[src/rtl/ntt_seq_ctrl.sv]
// ntt_seq_ctrl: sequences NTT/INVNTT/MULT/ADDSUB stages, counters and memory enables
module ntt_seq_ctrl #(
    parameter int NUM_STAGES = 7,
    parameter int NTT_LEN    = 32,
    parameter int NTT_LAT    = 6,
    parameter int MULT_LEN   = 128,
    parameter int MULT_LAT   = 12,
    parameter int ADDSUB_LEN = 64,
    parameter int ADDSUB_LAT = 4
) (
    input  logic       clk,
    input  logic       rst,
    input  logic       start,
    input  logic [1:0] op,
    output logic [1:0] mode,
    output logic [2:0] stage,
    output logic [7:0] cycle_cnt,
    output logic       rd_en,
    output logic       wr_en,
    output logic       busy,
    output logic       stage_done,
    output logic       done
);
    typedef enum logic [1:0] {IDLE, RUN, FIN} state_t;
    state_t     state_q;
    logic [1:0] mode_q;
    logic [2:0] stage_q;
    logic [7:0] cnt_q;
    logic [7:0] len, lat, last;
    logic [2:0] last_stg;
    logic       run;
    always_comb begin
        len      = mode_q == 2'd2 ? 8'(MULT_LEN) : mode_q == 2'd3 ? 8'(ADDSUB_LEN) : 8'(NTT_LEN);
        lat      = mode_q == 2'd2 ? 8'(MULT_LAT) : mode_q == 2'd3 ? 8'(ADDSUB_LAT) : 8'(NTT_LAT);
        last     = len + lat - 8'd1;
        last_stg = mode_q[1] ? 3'd0 : 3'(NUM_STAGES - 1);
        run      = state_q == RUN;
    end
    always_ff @(posedge clk or posedge rst) begin
        if (rst) begin
            state_q <= IDLE;
            mode_q  <= 2'd0;
            stage_q <= 3'd0;
            cnt_q   <= 8'd0;
        end else begin
            case (state_q)
                IDLE: if (start) begin
                    mode_q  <= op;
                    stage_q <= 3'd0;
                    cnt_q   <= 8'd0;
                    state_q <= RUN;
                end
                RUN: begin
                    cnt_q <= cnt_q == last ? 8'd0 : cnt_q + 8'd1;
                    if (cnt_q == last && stage_q == last_stg) state_q <= FIN;
                    else if (cnt_q == last) stage_q <= stage_q + 3'd1;
                end
                default: begin
                    state_q <= IDLE;
                    stage_q <= 3'd0;
                end
            endcase
        end
    end
    assign mode       = mode_q;
    assign stage      = stage_q;
    assign cycle_cnt  = cnt_q;
    assign busy       = run;
    assign rd_en      = run && cnt_q < len;
    assign wr_en      = run && cnt_q >= lat && cnt_q <= last;
    assign stage_done = run && cnt_q == last;
    assign done       = state_q == FIN;
endmodule

[config.mk]
export PLATFORM = asap7
export DESIGN_NAME = ntt_seq_ctrl
export DESIGN_NICKNAME = d
export VERILOG_FILES = /design/src/rtl/ntt_seq_ctrl.sv
export SDC_FILE = /design/constraint.sdc
export NUM_CORES = 1
export LEC_CHECK = 0
export BUFFER_PORTS_ARGS = -buffer_cell BUFx2_ASAP7_75t_R
export CAP_MARGIN = 5
export CELL_PAD_IN_SITES_DETAIL_PLACEMENT = 1
export CELL_PAD_IN_SITES_GLOBAL_PLACEMENT = 2
export CORE_UTILIZATION = 36
export CORNER = BC
export DETAILED_ROUTE_END_ITERATION = 7
export GPL_ROUTABILITY_DRIVEN = 0
export HOLD_SLACK_MARGIN = 3.0
export PLACE_DENSITY = 0.87
export SYNTH_ARGS = -nofsm -noshare
export SYNTH_HDL_FRONTEND = slang
export SYNTH_SLANG_ARGS = --single-unit
[constraint.sdc]
# times in ps, capacitances in fF
create_clock -name clk -period 237 [get_ports clk]
set_clock_uncertainty 10 [all_clocks]
set_input_delay 47.4 -clock clk [delete_from_list [all_inputs] [get_ports clk]]
set_output_delay 47.4 -clock clk [all_outputs]
set_load 5 [all_outputs]
==> flow_summary.ini, run 1 <==
[status]
status = finished with violations
failed_checks = negative setup slack

[setup_path]
r2r-end = cycle_cnt[2]
r2r-start = mode[1]
worstSetupPathType = reg2out
arrival_ps = 219
rr_worst_depth = 9
r2r_slack_ps = 7
worstPathRequired_ps = 180
worst_setup_path_end_kind = output port
cp-start-kind = flop
crit_fanout = 5

[global_routing]
grt_pass1_wl_um = 621
gr-total-overflow = 0
grt_pass1_vias = 1372
grt_max_degree = 16
grtUsageTotal = 0.0635

[routing]
vias = 1389
wl_um = 388
dr.first_iter.drc_count = 13
top_layer = M5
routedWlPerCell_um = 1.66
drc = 0
m4_length_um = 24
drtPass1Iterations = 3
via_per_inst = 5.94
ant_nets = 0
route.m3.wl_um = 195
wl_m2_um = 157

[cts]
cts_sinks = 15
path_clk_slew_ps = 21
clockBufferDepth = 2
root_buffer = BUFx2
h-tree-depth = 1
cts_inserted_buffers = 3
cts_tree = built
clk_latency_ps = 33

[place]
dp_hpwl_um = 318
postPlaceCellArea_sq_um = 21.3
port_buffers = 22
dp.cells = 226

[power_and_ir_drop]
peakVddDrop_mv = 5.47
internal_power_uw = 497
p_sw_frac = 0.441
comb_power_share = 0.711
leakagePower_nw = 13.4
pwr_density_cell_mw_per_mm2 = 39900
switchingPower_uw = 393
seqPwrFrac = 0.226
clockPowerShare = 0.062

[sta]
finalWorstSetupSlack_ps = -39.3
slew_viol_final = 0
tightest_slew_ps = 98.9
period_needed_ps = 276
hold_viol = 0
setup_viol_count_final = 3
relSlewSlack = 0.691
fmax_ghz = 3.62
fin_setup_tns_ps = -75.7
fin_crit_sh = 1.17
rsz0062_at_grt = yes

[synthesis]
yosysWarningCount = 1
ys_seq_elements = 15
syn_area_sq_um = 16.3
avgSynthCellArea_sq_um = 0.130
synth.distinct_cells = 34
synth_flop_cell = DFFASRHQNx1
ys_seq_area_frac = 0.349
synth_cells = 125
synthArstFlopShare = 1.00

[floorplan]
fp-row-count = 24
die-area_sq_um = 76.1
core-area_sq_um = 43.4
die_x_um = 8.72
die_h_um = 8.72
initial_utilization = 0.375
pin_count = 23

[final_layout]
nFillCells = 331
final_common_cell = BUFx2
instances_no_fill = 234
nNetsFinal = 192
drive_gt1_frac = 0.516
antennaDiodeCount = 0
design_area_sq_um = 22.3
area_growth_pct = 37.0
fin_util = 0.514
final_cell_mix = 24 x BUFx2, 22 x BUFx3, 15 x DFFASRHQNx1, 15 x TIEHIx1, 11 x INVx1

[worst_hold_path]
hp-class = in2async

[flow_run]
drv_cap = 0
==> how the worst max path moves through the flow <==
stage	from	endpoint	slack, ps	cells after the start
2_1_floorplan	cycle_cnt[5]	wr_en	-3	6
3_3_place_gp	mode[1]	wr_en	-0.6	8
3_5_place_dp	mode[1]	wr_en	-3	8
4_1_cts	mode[1]	wr_en	-39	8
5_1_grt	mode[1]	wr_en	-45	9
6_report	mode[1]	wr_en	-39	8
==> cell families (layout without fill, tap and decap cells) <==
family                    count (synthesis)  count (layout)  share of synthesized area
and+or+nand+nor                          53              53                      0.315
AOI/OAI and AO/OA                        30              30                      0.207
buffers and inverters                    24              71                      0.106
DFF                                      15              15                      0.349
xor gates and xnor gates                  2               2                     0.0197
other                                     1              15                    0.00269
==> critical path: stages, from the launching register on <==
cell,delay [ps]
DFFASRHQNx1,47
BUFx6f,20
INVx8,7
AND3x1,20
AO221x2,21
AND4x1,21
OA21x2,15
OA211x2,19
BUFx6f,14
==> repair_timing <==
item | 4_1_cts | 5_1_grt
gates cloned | 1 | 0
hold buffers | 0 | 0
setup endpoints to repair | 4 | 8
pin swaps | 2 | 7
resized for setup | 9 | 3
setup buffers | 1 | 2
==> sequential cells by signal (all words and copies together), names as in the netlist <==
register	flops
mode	2
stage	3
cycle_cnt	8
state_q	2
==> cell usage after synthesis, types with 2 or more instances <==
cell | count | share of area
DFFASRHQNx1 | 15 | 0.35
INVx1 | 14 | 0.038
AND3x1 | 9 | 0.048
AND2x2 | 8 | 0.043
OA21x2 | 8 | 0.050
AO21x1 | 6 | 0.032
NOR2x1 | 6 | 0.032
OR3x1 | 6 | 0.032
AOI21x1 | 5 | 0.036
OA211x2 | 5 | 0.036
AND3x2 | 4 | 0.025
OR2x2 | 4 | 0.022
AND5x1 | 3 | 0.022
INVx2 | 3 | 0.011
NAND2x1 | 3 | 0.016
OAI21x1 | 3 | 0.022
AND4x1 | 2 | 0.013
AND4x2 | 2 | 0.014
AOI211x1 | 2 | 0.022
BUFx3 | 2 | 0.011
XNOR2x2 | 2 | 0.020
==> metrics by stage <==
stage               setup WS (ps)  power, mW  hold slack [ps]
finish                      -39.3      0.890             22.9
detailed placement          -3.04      0.809             45.5
floorplan                   -3.42      0.642             37.7
global route                -44.6      0.918             26.3
global placement           -0.599      0.800             44.9
CTS                         -38.9      0.892             24.9
==> layout make-up <==
type	instances	area (sq um)	share of cell area
multi-input combinational	85	8.94	0.401
sequential	15	5.69	0.255
timing repair buffer	48	4.26	0.191
tap	48	1.40	0.0628
inverter	19	1.06	0.0477
tie	15	0.656	0.0294
clock buffer	4	0.292	0.0131
==> routing by layer <==
layer	global-route usage	vias to the layer above
M2	0.135	781
M7	0	-
M6	0	0
M1	-	539
M3	0.133	56
M4	0.0188	13
M5	0.0202	0
==> power by group through the flow <==
stage | sequential (mW) | combinational [mW] | clock, mW
5_1_grt | 0.205 | 0.655 | 0.0581
4_1_cts | 0.202 | 0.634 | 0.0561
6_report | 0.201 | 0.633 | 0.0554
3_3_place_gp | 0.203 | 0.597 | 0
3_5_place_dp | 0.204 | 0.604 | 0
2_1_floorplan | 0.205 | 0.437 | 0
Power figures use the tool's default switching activity.
==> run 2: changes to the inputs <==
ABC_AREA = 1   (was default)
CORE_UTILIZATION = 37   (was 36)
==> run 2 against run 1 <==
Against the previous run: synthesized cell count up 23%; first-iteration DRC count up 15%; the flow still finishes with violations (negative setup slack); count of clock-buffer cells in the layout unchanged; critical endpoint unchanged.
==> flow_summary.ini, run 2 <==
[final_layout]
area_growth_pct = 31.7
largest_reg_flops = 8
design_area_sq_um = 25.9
nNetsFinal = 220
instances_no_fill = 266
antennaDiodeCount = 0
final_cell_mix = 23 x BUFx2, 23 x BUFx3, 21 x NOR2x1
drive_gt1_frac = 0.369

[setup_path]
critPathMaxStageDelay_ps = 49
worstSetupPathType = reg2out
arrival_ps = 206
crit_buf_inv = 2
crit_path_top_delay_cell = DFFASRHQNx1
path_cells = BUFx6f, OAI21x1, NOR3x1, NAND2x2, NOR2x1, AOI21x1, AOI21x1, BUFx3
cp_top_family = flip-flops
worstPathRequired_ps = 180
worst_setup_path_end_kind = output port
crit_top_cell = AOI21x1
crit_fanout = 5
cp-start-kind = flop

[routing]
dr.first_iter.drc_count = 15
routedWlPerCell_um = 1.69
drtPass1Iterations = 4
wl_um = 450
vias = 1447
via_per_inst = 5.44
ant_nets = 0
drc = 0

[synthesis]
yosysWarningCount = 1
synth_top_area_share = 0.289
yosys.area.top_type = DFFASRHQNx1
synth.top_cells.by_area = DFFASRHQNx1 29%, NOR2x1 9.8%, OAI21x1 7.7%, NAND2x1 5.8%, AOI21x1 5.3%
synth-simple-area-share = 0.333
synth_most_common_cell = NOR2x1
synth_flop_cell = DFFASRHQNx1
synthAdderAreaFrac = 0
synthArstFlopShare = 1.00
synth_comb_area_leader = simple AND/OR/NAND/NOR gates
ys_top_cells_by_count = 22 x NOR2x1, 20 x INVx1, 15 x DFFASRHQNx1, 13 x NAND2x1, 13 x OAI21x1
ys_seq_area_frac = 0.289
syn_area_sq_um = 19.7
synth_cells = 154
avgSynthCellArea_sq_um = 0.128
synth_compound_area_frac = 0.206
synth-xor-area-share = 0.0667
synth.distinct_cells = 30
ys_seq_elements = 15

[sta]
period_needed_ps = 263
holdWs_ps = 15.5
hold_viol = 0
fin_crit_sh = 1.11
finalWorstSetupSlack_ps = -26.5
fmax_ghz = 3.80
rsz0062_at_grt = yes
tightest_slew_ps = 97.0
slew_viol_final = 0
setup_viol_count_final = 3
relSlewSlack = 0.697

[global_routing]
grt_pass1_vias = 1498
gr-total-overflow = 0
grt_pass1_wl_um = 730
grtUsageTotal = 0.0668
grt_max_degree = 16

[floorplan]
die-area_sq_um = 86.4
initial_utilization = 0.387
pin_count = 23
core-area_sq_um = 50.8
fp-row-count = 26
die_x_um = 9.29
die_h_um = 9.29

[cts]
path_clk_slew_ps = 23
clockBufferDepth = 2
h-tree-depth = 1
cts_tree = built
cts_sinks = 15
root_buffer = BUFx2
clk_latency_ps = 33
cts_hold_buf = 0
cts_inserted_buffers = 3

[place]
dp_hpwl_um = 361
postPlaceCellArea_sq_um = 24.0
dp.cells = 250
post-place-ws_ps = 7.47
port_buffers = 22

[worst_hold_path]
hp-class = in2reg

[status]
failed_checks = negative setup slack
status = finished with violations

[power_and_ir_drop]
peakVddDrop_mv = 1.95
pwr_density_cell_mw_per_mm2 = 5850
power.total_uw = 152
leakagePower_nw = 18.6

[flow_run]
drv_cap = 0
==> run 2: changes by cell type after synthesis, sizes merged, moves of 5 or more <==
cell   change
AND2       -6
AND3       -6
INV        +8
NAND2     +12
NAND3      +5
NOR2      +20
OA21       -6
OA211      -5
OAI21     +10
OR3        -7
XOR2       +7
==> run 2: timing repair <==
action | 4_1_cts | 5_1_grt
cloned | 1 | 0
pin swaps | 3 | 0
resized for setup | 12 | 1
setup endpoints to repair | 3 | 3
setup buffers | 11 | 0
==> run 2: where the power goes <==
group | internal, mW | leakage (nW) | switching [mW] | total [mW]
combinational | 0.00123 | 16.5 | 0.00486 | 0.00611
clock | 0.0455 | 0.359 | 0.0342 | 0.0797
sequential | 0.0658 | 1.72 | 0 | 0.0658
total | 0.113 | 18.6 | 0.0390 | 0.152
==> run 2: routing by layer <==
metal	vias up	routed length, um	global-route usage
M3	45	226	0.137
M6	0	0	0
M2	800	188	0.156
M1	587	-	-
M5	0	15	0.0166
M7	-	0	0
M4	15	19	0.0131
==> run 2: through the flow <==
step / util / setup TNS (ps)
CTS: 0.510 / -70.7
detailed placement: 0.472 / 0
global placement: 0.472 / 0
global route: 0.510 / -92.6
floorplan: - / 0
finish: 0.510 / -70.6
==> run 2: worst register-to-register path, stage delays in order (launching register included) <==
cell,delay [ps]
DFFASRHQNx1,49
BUFx6f,20
INVx6,11
NOR2x2,10
BUFx3,17
NOR2x2,10
NAND2x1,11
NOR2x1,12
AOI21x1,23
NOR2x2,20
NOR2x1,11
==> run 2: kinds of logic after synthesis <==
| family | Yosys count |
|---|---|
| buffers and inverters | 32 |
| xor gates and xnor gates | 8 |
| other | 1 |
| DFF | 15 |
| AOI/OAI and AO/OA | 37 |
| and+or+nand+nor | 61 |
==> run 2: area by class of cell <==
cell class,instances,area [sq um]
Tie cell,15,0.656
Tap cell,52,1.52
Timing Repair Buffer,47,4.05
Multi-Input combinational cell,106,12.2
Clock buffer,4,0.452
Fill cell,379,24.9
Inverter,27,1.40
Sequential cell,15,5.69
==> run 2: worst paths after layout <==
path                              start  slack [ps]      endpoint  cells past startpoint
max                             mode[1]         -26         wr_en                      8
max reg2reg                     mode[1]          20  cycle_cnt[3]                     10
min reg2reg                cycle_cnt[0]          42  cycle_cnt[0]                      2
min in group asynchronous           rst          24  cycle_cnt[4]                      2
max in group asynchronous           rst         177    state_q[0]                      2
min                               op[0]          15       mode[0]                      2
==> run 3: changes to the inputs <==
CORE_UTILIZATION = 33   (was 37)
PLACE_DENSITY = 0.83   (was 0.87)
clock period = 241 ps   (was 237 ps; I/O delays follow)
==> run 3 against run 2 <==
Against the previous run: the flow still finishes with violations (negative setup slack); count of clock-buffer cells in the layout did not move; register-to-register slack improved by 4 ps; critical path depth did not move; first-iteration DRC count fell by 27%; cell count stayed put; worst hold slack gained 0.76 ps; die area rose by 9.5%; global-route usage fell by 0.99 points; sequential power fell by 2%; worst setup slack gained 4.0 ps; critical path type unchanged; highest routed layer unchanged.
==> flow_summary.ini, run 3 (same netlist as run 2, synthesis figures left out) <==
[routing]
via_per_inst = 5.65
drtPass1Iterations = 2
vias = 1502
routedWlPerCell_um = 1.58
dr.first_iter.drc_count = 11
wl_um = 421
ant_nets = 0
drc = 0

[final_layout]
fin_util = 0.440
drive_gt1_frac = 0.357
final_common_cell = BUFx2
largest_reg_flops = 8
antennaDiodeCount = 0
area_growth_pct = 29.7
design_area_sq_um = 25.5
final_cell_mix = 23 x BUFx2, 21 x NOR2x1, 20 x INVx1, 20 x BUFx3
instances_no_fill = 266
nNetsFinal = 216

[power_and_ir_drop]
comb_power_share = 0.048
p_sw_frac = 0.289
internal_power_uw = 88.1
peakVddDrop_mv = 1.44
pwr_density_cell_mw_per_mm2 = 4850
clockPowerShare = 0.430
switchingPower_uw = 35.8
power.total_uw = 124
seqPwrFrac = 0.522
leakagePower_nw = 17.9

[sta]
tightest_slew_ps = 94.6
holdWs_ps = 16.2
fin_crit_sh = 1.09
setup_viol_count_final = 3
finalWorstSetupSlack_ps = -22.4
slew_viol_final = 0
hold_viol = 0
period_needed_ps = 263
rsz0062_at_grt = yes
relSlewSlack = 0.704
fin_setup_tns_ps = -62.7
fmax_ghz = 3.80

[floorplan]
core-area_sq_um = 58.0
fp-row-count = 28
initial_utilization = 0.340
die-area_sq_um = 94.5
die_h_um = 9.72
pin_count = 23
die_x_um = 9.72

[cts]
h-tree-depth = 1
clk_latency_ps = 32
path_clk_slew_ps = 20
clockBufferDepth = 2
cts_tree = built
cts_hold_buf = 0
root_buffer = BUFx2
cts_inserted_buffers = 3
cts_sinks = 15

[status]
failed_checks = negative setup slack
status = finished with violations

[worst_hold_path]
hp-class = in2reg
min_from = op[0]

[global_routing]
grt_pass1_wl_um = 703
grt_max_degree = 16
grt_pass1_vias = 1512
grtUsageTotal = 0.0569
gr-total-overflow = 0

[place]
post-place-ws_ps = 5.42
dp.cells = 253
dp_hpwl_um = 347
postPlaceCellArea_sq_um = 24.0
port_buffers = 22

[setup_path]
arrival_ps = 205
worst_setup_path_end_kind = output port
critPathLaunch = mode[1]
worstSetupPathType = reg2out
crit_fanout = 5
r2r-start = mode[1]
cp-start-kind = flop
worstPathRequired_ps = 183

[flow_run]
drv_cap = 0
-- run 3: metal layers --
layer  up-vias  part of all wire  wire, um  GRT usage
M7           -                 0         0          0
M4          18             0.036        15     0.0127
M1         581                 -         -          -
M5           0             0.026        11     0.0141
M3          41              0.51       216      0.118
M6           0                 0         0          0
M2         862              0.42       176      0.129
-- run 3: critical path, cell delays in order, from the launching register on --
cell         delay [ps]
DFFASRHQNx1          51
BUFx6f               21
NOR2x2               12
XOR2x1               22
NAND2x2              13
BUFx6f               16
AOI21x1               9
AOI21x1               9
BUFx3                17
-- run 3: final timing paths --
kind | slack, ps | endpoint | cells after the start
max | -22 | wr_en | 8
min | 16 | mode[0] | 2
max reg2reg | 24 | cycle_cnt[1] | 10
min reg2reg | 43 | cycle_cnt[0] | 2
max in group asynchronous | 180 | cycle_cnt[2] | 2
min in group asynchronous | 25 | stage[2] | 2
-- run 3: power by group through the flow --
stage | registers [mW] | logic, mW | clock network (mW)
global placement | 0.0668 | 0.00592 | 0
detailed placement | 0.0668 | 0.00593 | 0
floorplan | 0.0668 | 0.00392 | 0
CTS | 0.0648 | 0.00593 | 0.0532
finish | 0.0647 | 0.00593 | 0.0533
global route | 0.0647 | 0.00648 | 0.0564
-- run 3: area by class of cell --
cell class,instances,area (sq um)
tie cells,15,0.656
well taps,56,1.63
fillers,405,32.4
multi-input cells,106,12.2
flip-flops and latches,15,5.69
inverters,27,1.39
repair buffers,43,3.72
clock buffers,4,0.292
-- run 3: what timing repair did --
action                     4_1_cts  5_1_grt
gates resized for setup         12        1
setup endpoints to repair        3        3
pin swaps                        2        2
setup buffers                    7        1
cloned                           1        0
hold endpoints to repair         0        0
